--- src/rtl/tile_fetch_addr_gen_if.sv ---
// Handshake bundles around the tile fetch address generator.
// tile_desc_if carries one input-window descriptor per tile from the tile
// controller; tile_rd_if carries the per-pixel read beats to the activation
// memory read port and line-buffer writer.

interface tile_desc_if #(
   parameter int DIM_W = 16
);
   logic             tile_valid;
   logic             tile_ready;
   logic [DIM_W:0]   tile_in_row;   // signed origin row
   logic [DIM_W:0]   tile_in_col;   // signed origin col
   logic [DIM_W-1:0] tile_in_h;
   logic [DIM_W-1:0] tile_in_w;

   modport master (
      output tile_valid, tile_in_row, tile_in_col, tile_in_h, tile_in_w,
      input  tile_ready
   );

   modport slave (
      input  tile_valid, tile_in_row, tile_in_col, tile_in_h, tile_in_w,
      output tile_ready
   );
endinterface

interface tile_rd_if #(
   parameter int DIM_W  = 16,
   parameter int ADDR_W = 24
);
   logic              rd_valid;
   logic              rd_ready;
   logic [ADDR_W-1:0] rd_addr;
   logic              rd_pad;
   logic [DIM_W-1:0]  rd_local_row;
   logic [DIM_W-1:0]  rd_local_col;
   logic              rd_last;

   modport master (
      output rd_valid, rd_addr, rd_pad, rd_local_row, rd_local_col, rd_last,
      input  rd_ready
   );

   modport slave (
      input  rd_valid, rd_addr, rd_pad, rd_local_row, rd_local_col, rd_last,
      output rd_ready
   );
endinterface

--- src/rtl/tile_fetch_addr_gen.sv ---
// Tile fetch address generator: accepts one input-window descriptor, walks
// the window row-major and emits one read beat per pixel, either a linear
// address or a zero-pad flag for coordinates outside the image.
// All rd_* outputs are registered; the beat for the next counter position is
// computed combinationally and loaded on accept or on each accepted beat.

module tile_fetch_addr_gen #(
   parameter int DIM_W  = 16,
   parameter int ADDR_W = 24
) (
   input  logic              clk,
   input  logic              rst_n,
   input  logic [DIM_W-1:0]  cfg_img_h,
   input  logic [DIM_W-1:0]  cfg_img_w,
   input  logic [ADDR_W-1:0] cfg_base_addr,
   tile_desc_if.slave        tile,
   tile_rd_if.master         rd,
   output logic              busy,
   output logic              tile_done
);

   // Signed coordinate width: origin (DIM_W+1 signed) plus an unsigned offset.
   localparam int CW = DIM_W + 2;
   localparam int PW = 2 * DIM_W;

   typedef enum logic {S_IDLE, S_RUN} state_t;

   state_t            r_state;
   logic [DIM_W:0]    r_in_row;
   logic [DIM_W:0]    r_in_col;
   logic [DIM_W-1:0]  r_h;
   logic [DIM_W-1:0]  r_w;
   logic [DIM_W-1:0]  r_img_h;
   logic [DIM_W-1:0]  r_img_w;
   logic [ADDR_W-1:0] r_base;
   logic [DIM_W-1:0]  r_lrow;
   logic [DIM_W-1:0]  r_lcol;
   logic              r_rd_valid;
   logic [ADDR_W-1:0] r_rd_addr;
   logic              r_rd_pad;
   logic              r_rd_last;
   logic              r_busy;
   logic              r_tile_done;

   logic              w_idle;
   logic [DIM_W:0]    w_org_row;
   logic [DIM_W:0]    w_org_col;
   logic [DIM_W-1:0]  w_img_h;
   logic [DIM_W-1:0]  w_img_w;
   logic [ADDR_W-1:0] w_base;
   logic [DIM_W-1:0]  w_h;
   logic [DIM_W-1:0]  w_w;
   logic [DIM_W-1:0]  w_lrow;
   logic [DIM_W-1:0]  w_lcol;
   logic [CW-1:0]     w_r;
   logic [CW-1:0]     w_c;
   logic              w_pad;
   logic [PW-1:0]     w_prod;
   logic [ADDR_W-1:0] w_addr;
   logic              w_last;
   logic              w_zero;

   assign w_idle          = (r_state == S_IDLE);
   assign tile.tile_ready = w_idle;

   assign rd.rd_valid     = r_rd_valid;
   assign rd.rd_addr      = r_rd_addr;
   assign rd.rd_pad       = r_rd_pad;
   assign rd.rd_last      = r_rd_last;
   assign rd.rd_local_row = r_lrow;
   assign rd.rd_local_col = r_lcol;
   assign busy            = r_busy;
   assign tile_done       = r_tile_done;

   // Next-beat computation: in IDLE it describes beat (0,0) of the incoming
   // descriptor, in RUN the beat after the one currently presented.
   always_comb begin
      w_org_row = w_idle ? tile.tile_in_row : r_in_row;
      w_org_col = w_idle ? tile.tile_in_col : r_in_col;
      w_img_h   = w_idle ? cfg_img_h        : r_img_h;
      w_img_w   = w_idle ? cfg_img_w        : r_img_w;
      w_base    = w_idle ? cfg_base_addr    : r_base;
      w_h       = w_idle ? tile.tile_in_h   : r_h;
      w_w       = w_idle ? tile.tile_in_w   : r_w;
      w_zero    = (tile.tile_in_h == '0) || (tile.tile_in_w == '0);

      w_lrow = '0;
      w_lcol = '0;
      if (!w_idle) begin
         if (r_lcol == r_w - DIM_W'(1)) begin
            w_lcol = '0;
            w_lrow = r_lrow + DIM_W'(1);
         end else begin
            w_lcol = r_lcol + DIM_W'(1);
            w_lrow = r_lrow;
         end
      end

      // Two's-complement sum; sign bit marks a negative absolute coordinate.
      w_r = {w_org_row[DIM_W], w_org_row} + {2'b00, w_lrow};
      w_c = {w_org_col[DIM_W], w_org_col} + {2'b00, w_lcol};

      // Once known non-negative, the low CW-1 bits hold the magnitude.
      w_pad = w_r[CW-1] || w_c[CW-1] ||
              (w_r[CW-2:0] >= {1'b0, w_img_h}) ||
              (w_c[CW-2:0] >= {1'b0, w_img_w});

      // In-image coordinates fit DIM_W bits; the address wraps modulo 2^ADDR_W.
      w_prod = PW'(w_r[DIM_W-1:0]) * PW'(w_img_w);
      w_addr = w_pad ? '0 :
               (w_base + ADDR_W'(w_prod) + ADDR_W'(w_c[DIM_W-1:0]));

      w_last = (w_lrow == w_h - DIM_W'(1)) && (w_lcol == w_w - DIM_W'(1));
   end

   // Control FSM with registered beat outputs and completion pulse.
   always_ff @(posedge clk or negedge rst_n) begin
      if (!rst_n) begin
         r_state     <= S_IDLE;
         r_in_row    <= '0;
         r_in_col    <= '0;
         r_h         <= '0;
         r_w         <= '0;
         r_img_h     <= '0;
         r_img_w     <= '0;
         r_base      <= '0;
         r_lrow      <= '0;
         r_lcol      <= '0;
         r_rd_valid  <= 1'b0;
         r_rd_addr   <= '0;
         r_rd_pad    <= 1'b0;
         r_rd_last   <= 1'b0;
         r_busy      <= 1'b0;
         r_tile_done <= 1'b0;
      end else begin
         r_tile_done <= 1'b0;
         case (r_state)
            S_IDLE: begin
               if (tile.tile_valid) begin
                  r_in_row <= tile.tile_in_row;
                  r_in_col <= tile.tile_in_col;
                  r_h      <= tile.tile_in_h;
                  r_w      <= tile.tile_in_w;
                  r_img_h  <= cfg_img_h;
                  r_img_w  <= cfg_img_w;
                  r_base   <= cfg_base_addr;
                  r_lrow   <= '0;
                  r_lcol   <= '0;
                  if (w_zero) begin
                     // Empty window: nothing to stream, report completion.
                     r_tile_done <= 1'b1;
                  end else begin
                     r_state    <= S_RUN;
                     r_busy     <= 1'b1;
                     r_rd_valid <= 1'b1;
                     r_rd_addr  <= w_addr;
                     r_rd_pad   <= w_pad;
                     r_rd_last  <= w_last;
                  end
               end
            end
            S_RUN: begin
               if (rd.rd_ready) begin
                  if (r_rd_last) begin
                     r_state     <= S_IDLE;
                     r_busy      <= 1'b0;
                     r_rd_valid  <= 1'b0;
                     r_rd_addr   <= '0;
                     r_rd_pad    <= 1'b0;
                     r_rd_last   <= 1'b0;
                     r_tile_done <= 1'b1;
                  end else begin
                     r_lrow    <= w_lrow;
                     r_lcol    <= w_lcol;
                     r_rd_addr <= w_addr;
                     r_rd_pad  <= w_pad;
                     r_rd_last <= w_last;
                  end
               end
            end
            default: r_state <= S_IDLE;
         endcase
      end
   end

endmodule

--- src/flat_wrapper.sv ---
// flat-port wrapper written by rule: the top's interface ports become plain ports
module tile_fetch_addr_gen_flat 
#(
   parameter int DIM_W  = 16,
   parameter int ADDR_W = 24
)
  (clk, rst_n, cfg_img_h, cfg_img_w, cfg_base_addr, busy, tile_done, tile_tile_valid, tile_tile_in_row, tile_tile_in_col, tile_tile_in_h, tile_tile_in_w, tile_tile_ready, rd_rd_valid, rd_rd_addr, rd_rd_pad, rd_rd_local_row, rd_rd_local_col, rd_rd_last, rd_rd_ready);
  tile_desc_if #(.DIM_W(DIM_W)) tile_i ();
  tile_rd_if #(.DIM_W(DIM_W), .ADDR_W(ADDR_W)) rd_i ();
  input  logic clk;
  input  logic rst_n;
  input  logic [DIM_W-1:0] cfg_img_h;
  input  logic [DIM_W-1:0] cfg_img_w;
  input  logic [ADDR_W-1:0] cfg_base_addr;
  output logic busy;
  output logic tile_done;
  input wire logic [$bits(tile_i.tile_valid)-1:0] tile_tile_valid;
  input wire logic [$bits(tile_i.tile_in_row)-1:0] tile_tile_in_row;
  input wire logic [$bits(tile_i.tile_in_col)-1:0] tile_tile_in_col;
  input wire logic [$bits(tile_i.tile_in_h)-1:0] tile_tile_in_h;
  input wire logic [$bits(tile_i.tile_in_w)-1:0] tile_tile_in_w;
  output wire logic [$bits(tile_i.tile_ready)-1:0] tile_tile_ready;
  output wire logic [$bits(rd_i.rd_valid)-1:0] rd_rd_valid;
  output wire logic [$bits(rd_i.rd_addr)-1:0] rd_rd_addr;
  output wire logic [$bits(rd_i.rd_pad)-1:0] rd_rd_pad;
  output wire logic [$bits(rd_i.rd_local_row)-1:0] rd_rd_local_row;
  output wire logic [$bits(rd_i.rd_local_col)-1:0] rd_rd_local_col;
  output wire logic [$bits(rd_i.rd_last)-1:0] rd_rd_last;
  input wire logic [$bits(rd_i.rd_ready)-1:0] rd_rd_ready;
  assign tile_i.tile_valid = tile_tile_valid;
  assign tile_i.tile_in_row = tile_tile_in_row;
  assign tile_i.tile_in_col = tile_tile_in_col;
  assign tile_i.tile_in_h = tile_tile_in_h;
  assign tile_i.tile_in_w = tile_tile_in_w;
  assign tile_tile_ready = tile_i.tile_ready;
  assign rd_rd_valid = rd_i.rd_valid;
  assign rd_rd_addr = rd_i.rd_addr;
  assign rd_rd_pad = rd_i.rd_pad;
  assign rd_rd_local_row = rd_i.rd_local_row;
  assign rd_rd_local_col = rd_i.rd_local_col;
  assign rd_rd_last = rd_i.rd_last;
  assign rd_i.rd_ready = rd_rd_ready;
  tile_fetch_addr_gen #(.DIM_W(DIM_W), .ADDR_W(ADDR_W)) u_core (.clk(clk), .rst_n(rst_n), .cfg_img_h(cfg_img_h), .cfg_img_w(cfg_img_w), .cfg_base_addr(cfg_base_addr), .tile(tile_i), .rd(rd_i), .busy(busy), .tile_done(tile_done));
endmodule
--- config.mk ---
export PLATFORM = ihp-sg13g2
export DESIGN_NAME = tile_fetch_addr_gen_flat
export DESIGN_NICKNAME = d
export VERILOG_FILES = /design/src/rtl/tile_fetch_addr_gen_if.sv /design/src/rtl/tile_fetch_addr_gen.sv /design/src/flat_wrapper.sv
export SDC_FILE = /design/constraint.sdc
export NUM_CORES = 1
export LEC_CHECK = 0
export BUFFER_PORTS_ARGS = -buffer_cell sg13g2_buf_2
export CAP_MARGIN = 40
export CORE_UTILIZATION = 40
export DETAILED_ROUTE_END_ITERATION = 12
export MAX_ROUTING_LAYER = Metal4
export SETUP_SLACK_MARGIN = 0.1
export SLEW_MARGIN = 20
export SYNTH_ARGS = -nofsm -noshare
export SYNTH_HDL_FRONTEND = slang
export SYNTH_SLANG_ARGS = --single-unit
--- constraint.sdc ---
create_clock -name clk -period 4.72 [get_ports clk]
set_input_delay 0.472 -clock clk [delete_from_list [all_inputs] [get_ports clk]]
set_output_delay 0.472 -clock clk [all_outputs]
set_load 0.1 [all_outputs]
==> results of run 1 <==
-- per-stage QoR --
stage          total power (uW)  area [um^2]  setup TNS, ns
3_3_place_gp               2860        56500          -7.68
6_report                   5050        60200          -8.07
4_1_cts                    5060        59700          -4.91
3_5_place_dp               2880        56500          -9.55
2_1_floorplan              2610        48800          -1.16
5_1_grt                    5210        60200         -17.73
-- Yosys cell counts (all sizes together) (48+ instances only) --
library cell,number
a21o,118
a21oi,278
a221oi,56
a22oi,75
and2,103
buf,481
dfrbpq,183
inv,87
mux2,211
nand2,408
nand2b,74
nand3,155
nor2,345
nor2b,66
nor3,140
nor4,48
o21ai,343
or2,51
xnor2,420
xor2,147
-- cell type report --
type,instances,share of cell area
repair buffers,1676,0.228
clock inverters,9,0.000814
multi-input cells,3206,0.577
clock buffers,53,0.0374
inverters,87,0.00789
flip-flops and latches,183,0.149
-- routing by layer --
layer,part of all wire,global-route usage,vias up
Metal1,-,-,16000
Metal5,0,-,-
Metal3,0.44,0.187,1186
Metal2,0.49,0.277,14000
Metal4,0.068,0.00687,0
-- cell families after synthesis --
family                    share of synthesized area
muxes                                        0.0795
and+or+nand+nor                               0.280
AOI/OAI and AO/OA                             0.181
buffers and inverters                         0.107
DFF                                           0.184
xor gates and xnor gates                      0.169
-- state kept, by name (all words and copies together), names as in the netlist, 16 cells and up --
register / count
u_core.rd.rd_local_col: 16
u_core.r_img_w: 16
u_core.r_in_row: 17
u_core.r_img_h: 16
u_core.r_in_col: 17
u_core.r_base: 24
u_core.r_w: 16
u_core.rd.rd_local_row: 16
u_core.rd.rd_addr: 24
u_core.r_h: 16
-- power groups by stage --
stage	sequential [uW]	clock, uW	combinational (uW)
floorplan	2230	0	379
detailed placement	2160	0	712
global placement	2160	0	700
global route	2150	2270	786
CTS	2150	2190	717
finish	2150	2180	722
-- worst max-delay path, delay by kind of cell, from the launching register on --
| kind | cells | cell delay, ns |
|---|---|---|
| buffers and inverters | 25 | 1.89 |
| AO/OA/AOI/OAI | 5 | 0.70 |
| multiplexers | 1 | 0.20 |
| flip-flops | 1 | 0.20 |
| AND/OR/NAND/NOR | 9 | 1.41 |
| XOR/XNOR | 7 | 0.93 |
-- timing repair --
action,CTS,global route
resized for setup,46,40
endpoints found under the hold margin,0,0
setup buffers,86,41
endpoints found under the setup margin,25,26
pin swaps,94,77
-- worst max path at each step --
stage / slack (ns) / end / from
after floorplan: -0.29 / u_core.rd.rd_addr[19]$_DFFE_PN0P_ / u_core.rd.rd_local_col[6]$_DFFE_PN0P_
after global placement: -0.49 / u_core.rd.rd_addr[22]$_DFFE_PN0P_ / u_core.r_w[13]$_DFFE_PN0P_
after detailed placement: -0.59 / u_core.rd.rd_addr[23]$_DFFE_PN0P_ / u_core.r_w[0]$_DFFE_PN0P_
after CTS: -0.42 / u_core.rd.rd_addr[23]$_DFFE_PN0P_ / u_core.r_w[1]$_DFFE_PN0P_
after global routing: -1.19 / u_core.rd.rd_addr[10]$_DFFE_PN0P_ / u_core.r_w[2]$_DFFE_PN0P_
final: -0.78 / u_core.rd.rd_addr[10]$_DFFE_PN0P_ / u_core.r_w[3]$_DFFE_PN0P_
==> flow_summary.yaml, run 1 <==
floorplanning:
  num_tap_cells: 0
  die_w_um: 384
  core_area_mm2: 0.120
  start_util: 0.406
  rows: 91
  boundaryPins: 188
  dieArea_mm2: 0.147
  die_h_um: 384
critical_path:
  end_kind: "flop"
  crit_slowest_cell: "a221oi_1"
  r2r-end: "u_core.rd.rd_addr[10]$_DFFE_PN0P_"
  critical_path_required_ns: 4.90
  crit_top_cell: "buf_1"
  r2r_slack_ns: -0.78
  worst-path-max-fanout: 7
  slowest_delay_ns: 0.24
  rr_startpoint: "u_core.r_w[3]$_DFFE_PN0P_"
  start_kind: "flop"
  crit_type: "flop to flop"
  cp.arrival_ns: 5.68
  rr_worst_depth: 47
global_routing:
  grt_overflow_total: 0
  grt.total_usage: 0.159
  grt_antenna_before_repair: 0
  grt_pass1_vias: 30200
  grt_max_degree: 17
  grt_pass1_wl_um: 203000
yosys:
  syn-num-nets: 4083
  ys_warn_count: 1
  synth-seq-cells: 183
  synth.distinct_cells: 39
  yosysSeqAreaShare: 0.184
  ys.flop_type: "dfrbpq_1"
  syn_area_per_cell_um2: 12.3
  yosys.area.top_type: "dfrbpq_1"
  synth_area_mm2: 0.0487
  netlist_instances: 3957
  synth_top_area_share: 0.184
  synth_area_leaders: "dfrbpq_1 18%, xnor2_1 13%, mux2_1 7.8%"
run_status:
  violations: "fanout limit, setup timing"
  status: "finished, violations left"
cts:
  clock_tree.buffer_depth: 3
  cts_root_buffer: "buf_16"
  cts_tree: "done"
  clock_latency_ns: 0.32
  cts_buffers: 49
  cts_max_level: 5
  cts_num_sinks: 183
  cts_hold_buf: 0
  cts.clk_slew.worst_paths_ns: 0.02
place:
  gp_congestion: 0.687
  hpwlAfterDp_um: 112000
  place_ws_ns: -0.587
  dp_cells: 5025
  port_buffers: 187
final_layout:
  mostFrequentLayoutCells: "1292 x buf_1, 420 x xnor2_1, 404 x nand2_1"
  multi_input_area_mm2: 0.0347
  final_common_cell: "buf_1"
  fill_cells: 7357
  fin_util: 0.502
  final_cells: 5214
  antennaDiodeCount: 0
  nets: 5329
  drive_above_1_share: 0.103
  synthToLayoutAreaGrowth_pct: 23.7
  seq_area_mm2: 0.00900
sta:
  rsz0062_at_grt: "true"
  drv_slew: 0
  finalHoldViolations: 0
  fin_skew_ns: 0.0118
  setup_violations: 24
  timing.hold.ws_ns: 0.276
  fmax_mhz: 182
  finalCriticalPeriod_ns: 5.50
  relSlewSlack: 0.825
  drv_fanout: 1
  setup_slack_ns: -0.777
  worst_slew_pin_slew_ns: 0.438
  post-route-period-util: 1.16
route:
  route.metal3.wl_um: 59400
  drcViolationCount: 0
  routedWlPerCell_um: 25.7
  antenna_left: 0
  viasPerCell: 5.99
  first_pass_iters: 6
  wl_um: 134000
  metal2_length_um: 65600
  wl_metal4_um: 9070
  vias: 31200
  first_iter_violations: 1955
pwr:
  sw_frac_of_total: 0.221
  clock_power_share: 0.431
  power.density_mw_per_mm2: 83.8
  ir_worst_vdd_uv: 10800
  p_leak_uw: 4.03
  seqPwrFrac: 0.426
  internal_power_uw: 3930
  pwr-share-comb: 0.143
  power_switching_uw: 1110
hold_path:
  min_to: "u_core.rd.rd_addr[11]$_DFFE_PN0P_"
  min_path_cells: 2
  worstHoldStart: "u_core.rd.rd_addr[11]$_DFFE_PN0P_"
  hp-class: "flop to flop"
job:
  maxCapViolCount: 0
Note: power is estimated with default switching activity, not from simulation.
==> run 2, diff against run 1 <==
- ABC_AREA: default -> 1
- GPL_TIMING_DRIVEN: default -> 1
==> run 2 against run 1 <==
Against the previous run:
- the flow still finishes with violations (fanout limit, setup timing)
- clock skew is 0.0088 ns higher
- sequential share of layout area is 1.5 points higher
- maximum frequency is 5.1% lower
- flip-flop and latch count stayed put
- via count is 15% lower
- combinational power grew to 3.4 times the previous value
- first-iteration DRC count is 28% lower
==> flow_summary.yaml, run 2 <==
critical_path:
  rr_worst_depth: 67
  rr_startpoint: "u_core.r_w[1]$_DFFE_PN0P_"
  end_kind: "flop"
  crit_type: "flop to flop"
  r2r-end: "u_core.rd.rd_addr[23]$_DFFE_PN0P_"
  slowest_delay_ns: 0.22
  worst-path-max-fanout: 5
  cp.arrival_ns: 5.97
  start_kind: "flop"
  crit_top_cell: "nand2_2"
  critical_path_required_ns: 4.90
  r2r_slack_ns: -1.07
  crit_slowest_cell: "xor2_1"
route:
  first_pass_iters: 5
  routedWlPerCell_um: 21.1
  wl_um: 108000
  top_layer_used: "Metal4"
  metal2_length_um: 54500
  wl_metal4_um: 4620
  viasPerCell: 5.21
  antenna_left: 0
  vias: 26600
  drcViolationCount: 0
  first_iter_violations: 1412
  route.metal3.wl_um: 48800
yosys:
  synthXorXnorAreaFrac: 0.143
  synth_commonest_cells: "729 x nand2_1, 442 x inv_1, 323 x nor2_1, 317 x nand3_1, 223 x o21ai_1"
  synth_compound_area_frac: 0.114
  netlist_instances: 3650
  ys_warn_count: 1
  yosys.area.top_type: "dfrbpq_1"
  synthMuxAreaShare: 0.0329
  yosysMostFrequentCell: "nand2_1"
  synth.distinct_cells: 41
  synth_top_area_share: 0.219
  syn_area_per_cell_um2: 11.2
  yosysSeqAreaShare: 0.219
  syn-num-nets: 3776
  synth_comb_area_leader: "simple AND/OR/NAND/NOR gates"
  ys.flop_type: "dfrbpq_1"
  synth_area_mm2: 0.0408
  synth_area_leaders: "dfrbpq_1 22%, nand2_1 13%, xnor2_1 7.3%"
  synth-seq-cells: 183
  yosys.area_share.simple: 0.386
sta:
  drv_fanout: 1
  finalHoldViolations: 0
  drv_slew: 0
  relSlewSlack: 0.803
  worst_slew_pin_slew_ns: 0.494
  finalCriticalPeriod_ns: 5.79
  fin_skew_ns: 0.0207
  setup_violations: 15
  finalSetupTns_ns: -13.14
  post-route-period-util: 1.23
  rsz0062_at_grt: "true"
  setup_slack_ns: -1.07
  fmax_mhz: 173
final_layout:
  final_cell_area_mm2: 0.0544
  nets: 5225
  antennaDiodeCount: 0
  drive_above_1_share: 0.147
  mostFrequentLayoutCells: "1262 x buf_1, 649 x nand2_1, 436 x inv_1"
  synthToLayoutAreaGrowth_pct: 33.2
  final_common_cell: "buf_1"
pwr:
  pwr-share-comb: 0.357
  power.density_mw_per_mm2: 125
  ir_worst_vdd_uv: 5390
  seqPwrFrac: 0.326
  sw_frac_of_total: 0.318
  internal_power_uw: 4620
  total_power_uw: 6780
  p_leak_uw: 3.19
  power_switching_uw: 2150
  clock_power_share: 0.317
cts:
  cts.clk_slew.worst_paths_ns: 0.02
  cts_num_sinks: 183
  cts_root_buffer: "buf_16"
  cts_max_level: 5
  clock_latency_ns: 0.32
  cts_buffers: 49
  cts_tree: "done"
  clock_tree.buffer_depth: 3
floorplanning:
  num_tap_cells: 0
  core_area_mm2: 0.101
  die_h_um: 355
  boundaryPins: 188
  die_w_um: 355
  start_util: 0.403
  rows: 84
  dieArea_mm2: 0.126
place:
  gp_congestion: 0.690
  port_buffers: 187
  place_area_mm2: 0.0498
  hpwlAfterDp_um: 89900
job:
  maxCapViolCount: 0
global_routing:
  grt_overflow_total: 0
  grt_pass1_vias: 25800
  grt_pass1_wl_um: 165000
  grt_antenna_before_repair: 0
  grt.total_usage: 0.152
  grt_max_degree: 17
hold_path:
  hp-class: "flop to flop"
  min_path_cells: 2
  worstHoldStart: "u_core.rd.rd_addr[7]$_DFFE_PN0P_"
  min_to: "u_core.rd.rd_addr[7]$_DFFE_PN0P_"
run_status:
  status: "finished, violations left"
  violations: "fanout limit, setup timing"
==> run 2: cell types whose count changed after synthesis, moves of 68 or more <==
cell	change
buf_2	-82
mux2_1	-137
xnor2_1	-214
nand3_1	+162
nand2_1	+322
buf_1	-190
nand2_2	+152
nor3_1	-110
a21o_1	-68
a21oi_1	-90
o21ai_1	-120
inv_1	+356
==> run 2: metal layers <==
layer,track usage,vias up
Metal1,-,14500
Metal2,0.259,11500
Metal3,0.185,666
Metal4,0.00326,0
Metal5,-,-
==> run 2: final cells by class <==
type,count,area (um^2)
Multi-Input combinational cell,2848,28200
Sequential cell,183,8970
Fill cell,6217,46900
Inverter,469,2670
Clock buffer,50,2230
Timing Repair Buffer,1548,12300
Clock inverter,9,49.0
==> run 2: worst max path at each step <==
stage	startpoint	endpoint	slack [ns]	depth (start not counted)
after floorplan	u_core.r_w[1]$_DFFE_PN0P_	u_core.rd.rd_addr[23]$_DFFE_PN0P_	-0.52	56
after global placement	u_core.r_w[2]$_DFFE_PN0P_	u_core.rd.rd_addr[23]$_DFFE_PN0P_	-0.90	62
after detailed placement	u_core.r_w[2]$_DFFE_PN0P_	u_core.rd.rd_addr[23]$_DFFE_PN0P_	-1.03	67
after CTS	u_core.r_w[0]$_DFFE_PN0P_	u_core.rd.rd_addr[23]$_DFFE_PN0P_	-0.98	66
after global routing	u_core.r_w[1]$_DFFE_PN0P_	u_core.rd.rd_addr[23]$_DFFE_PN0P_	-1.66	69
final	u_core.r_w[1]$_DFFE_PN0P_	u_core.rd.rd_addr[23]$_DFFE_PN0P_	-1.07	67
==> run 2: kinds of logic after synthesis <==
family,count (synthesis)
AND/OR/NAND/NOR,1887
buffers and inverters,619
multiplexers,74
AO/OA/AOI/OAI,484
XOR/XNOR,403
flip-flops,183
==> run 2: stage by stage <==
step | setup slack, ns | instances | util | hold WS, ns
3_5_place_dp | -1.03 | 4846 | 0.491 | 0.281
2_1_floorplan | -0.517 | 3650 | - | 0.268
5_1_grt | -1.66 | 5107 | 0.537 | 0.240
4_1_cts | -0.981 | 5032 | 0.527 | 0.258
6_report | -1.07 | 5107 | 0.537 | 0.285
3_3_place_gp | -0.896 | 4846 | 0.491 | 0.277
==> run 2: worst max-delay path: cells and delay by family, from the launching register on <==
| family | cells | cell delay [ns] |
|---|---|---|
| flip-flops | 1 | 0.18 |
| AO/OA/AOI/OAI | 2 | 0.15 |
| AND/OR/NAND/NOR | 50 | 3.64 |
| buffers and inverters | 10 | 0.84 |
| XOR/XNOR | 5 | 0.86 |
==> run 2: timing repair <==
| item | CTS | global route |
|---|---|---|
| gates cloned | 0 | 0 |
| pin swaps | 89 | 127 |
| setup endpoints to repair | 25 | 25 |
| hold buffers | 0 | 0 |
| setup buffers | 127 | 75 |
| resized for setup | 94 | 105 |
==> run 2: power by group through the flow <==
stage                     Sequential [uW]  Clock (uW)  Combinational, uW
after floorplan                      2470           0               1140
after global placement               2220           0               2200
after detailed placement             2220           0               2240
after CTS                            2210        2170               2330
after global routing                 2210        2250               2640
final                                2210        2150               2420
==> run 3, diff against run 2 <==
- PLACE_DENSITY: default -> 0.64
- REMOVE_ABC_BUFFERS: default -> 1
==> run 3 against run 2 <==
Against the previous run:
- the flow still finishes with violations (fanout limit, setup timing)
- flip-flop and latch count did not move
- critical path depth fell by 3
- clock-buffer cell count fell by 1
- die area is the same
- utilization grew 0.23 points
- hold slack about the same
- clock power hardly changed
- routed wire length shrank 1.4%
- register-to-register slack lost 0.13 ns
- non-clock buffer count rose by 6
- critical endpoint is now u_core.rd.rd_last$_DFFE_PN0P_
- largest cell class unchanged
- largest power group unchanged
- highest routed layer unchanged
==> flow_summary.yaml, run 3 (same netlist as run 2, synthesis figures left out) <==
sta:
  fmax_mhz: 169
  relSlewSlack: 0.806
  drv_fanout: 1
  fin_skew_ns: 0.0131
  post-route-period-util: 1.25
  worst_slew_pin_slew_ns: 0.486
  timing.hold.ws_ns: 0.285
  setup_slack_ns: -1.20
  drv_slew: 0
  rsz0062_at_grt: "true"
  finalHoldViolations: 0
  finalCriticalPeriod_ns: 5.92
  setup_violations: 20
critical_path:
  slowest_delay_ns: 0.22
  critical_path_required_ns: 4.91
  start_kind: "flop"
  crit_type: "flop to flop"
  end_kind: "flop"
  rr_worst_depth: 64
  worst-path-max-fanout: 4
  cp.arrival_ns: 6.11
  rr_startpoint: "u_core.r_w[0]$_DFFE_PN0P_"
  r2r-end: "u_core.rd.rd_last$_DFFE_PN0P_"
  crit_slowest_cell: "nor4_2"
  crit_top_cell: "buf_2"
  r2r_slack_ns: -1.20
route:
  antenna_left: 0
  viasPerCell: 5.27
  wl_um: 106000
  vias: 27000
  first_pass_iters: 5
  first_iter_violations: 1254
  drcViolationCount: 0
  routedWlPerCell_um: 20.8
pwr:
  total_power_uw: 6750
  power.density_mw_per_mm2: 124
  p_leak_uw: 3.19
  ir_worst_vdd_uv: 4440
final_layout:
  antennaDiodeCount: 0
  mostFrequentLayoutCells: "1234 x buf_1, 650 x nand2_1, 433 x inv_1"
  final_common_cell: "buf_1"
  nets: 5231
  drive_above_1_share: 0.153
  final_cell_area_mm2: 0.0546
  fill_cells: 6136
  final_cells: 5112
  fin_util: 0.539
  synthToLayoutAreaGrowth_pct: 33.7
floorplanning:
  core_area_mm2: 0.101
  die_w_um: 355
  boundaryPins: 188
  rows: 84
  dieArea_mm2: 0.126
  num_tap_cells: 0
  start_util: 0.403
  die_h_um: 355
hold_path:
  min_to: "u_core.rd.rd_addr[5]$_DFFE_PN0P_"
  hp-class: "flop to flop"
  worstHoldStart: "u_core.rd.rd_addr[5]$_DFFE_PN0P_"
  min_path_cells: 2
global_routing:
  grt_max_degree: 17
  grt_pass1_vias: 26100
  grt_pass1_wl_um: 163000
  grt_antenna_before_repair: 0
  grt_overflow_total: 0
  grt.total_usage: 0.149
cts:
  cts_max_level: 5
  cts_num_sinks: 183
  cts_root_buffer: "buf_16"
  clock_latency_ns: 0.31
  cts.clk_slew.worst_paths_ns: 0.02
  clock_tree.buffer_depth: 3
  cts_buffers: 49
  cts_hold_buf: 0
  cts_tree: "done"
place:
  place_area_mm2: 0.0495
  hpwlAfterDp_um: 86800
  dp_cells: 4807
  gp_congestion: 0.691
  port_buffers: 187
run_status:
  violations: "fanout limit, setup timing"
  status: "finished, violations left"
job:
  maxCapViolCount: 0
==> run 3: cell count changes in the layout (fill, tap and decap cells not counted), moves of 4 or more <==
| cell | delta |
|---|---|
| buf_8 | +13 |
| buf_2 | +22 |
| nor2b_1 | +4 |
| a21oi_2 | +4 |
| buf_1 | -28 |
| a21oi_1 | -4 |
| nor2b_2 | -4 |
==> run 3: power by group <==
part	internal [uW]	switching (uW)
combinational	968	1420
sequential	2160	38.4
clock	1510	649
==> run 3: cell type report <==
type	count	area, um^2	area share
sequential	183	8970	0.164
clock inverter	9	49.0	0.000897
timing repair buffer	1554	12500	0.229
clock buffer	49	2220	0.0407
multi-input combinational	2848	28200	0.517
inverter	469	2670	0.0490
==> run 3: what timing repair did <==
item / 4_1_cts / 5_1_grt
gates resized for setup: 141 / 108
setup buffers: 156 / 91
pin swaps: 144 / 124
endpoints found under the hold margin: 0 / 0
setup endpoints to repair: 24 / 26
==> run 3: worst max-delay path: cells and delay by family, from the launching register on <==
family	cells	cell delay, ns
buffers and inverters	41	2.91
AND/OR/NAND/NOR	21	2.53
AO/OA/AOI/OAI	2	0.20
flip-flops	1	0.18
==> run 3: routing by layer <==
metal,routed length [um],up-vias,GRT usage,share of wire
Metal1,-,14500,-,-
Metal2,52700,11800,0.251,0.50
Metal5,0,-,-,0
Metal3,48600,681,0.184,0.46
Metal4,5110,0,0.00215,0.048
==> run 3: worst max path at each step <==
stage,start,to,depth (start not counted)
after floorplan,u_core.r_state$_DFF_PN0_,u_core.rd.rd_last$_DFFE_PN0P_,16
after global placement,u_core.r_w[1]$_DFFE_PN0P_,u_core.rd.rd_addr[23]$_DFFE_PN0P_,55
after detailed placement,u_core.r_w[3]$_DFFE_PN0P_,u_core.rd.rd_addr[23]$_DFFE_PN0P_,57
after CTS,u_core.r_w[0]$_DFFE_PN0P_,u_core.rd.rd_addr[23]$_DFFE_PN0P_,57
after global routing,u_core.r_w[1]$_DFFE_PN0P_,u_core.rd.rd_addr[23]$_DFFE_PN0P_,64
final,u_core.r_w[0]$_DFFE_PN0P_,u_core.rd.rd_last$_DFFE_PN0P_,64
==> run 3: metrics by stage <==
step,setup TNS (ns),worst slack (ns)
5_1_grt,-26.09,-1.70
2_1_floorplan,-663.87,-4.83
4_1_cts,-8.82,-0.933
3_3_place_gp,-7.60,-0.859
3_5_place_dp,-10.04,-0.998
6_report,-13.31,-1.20
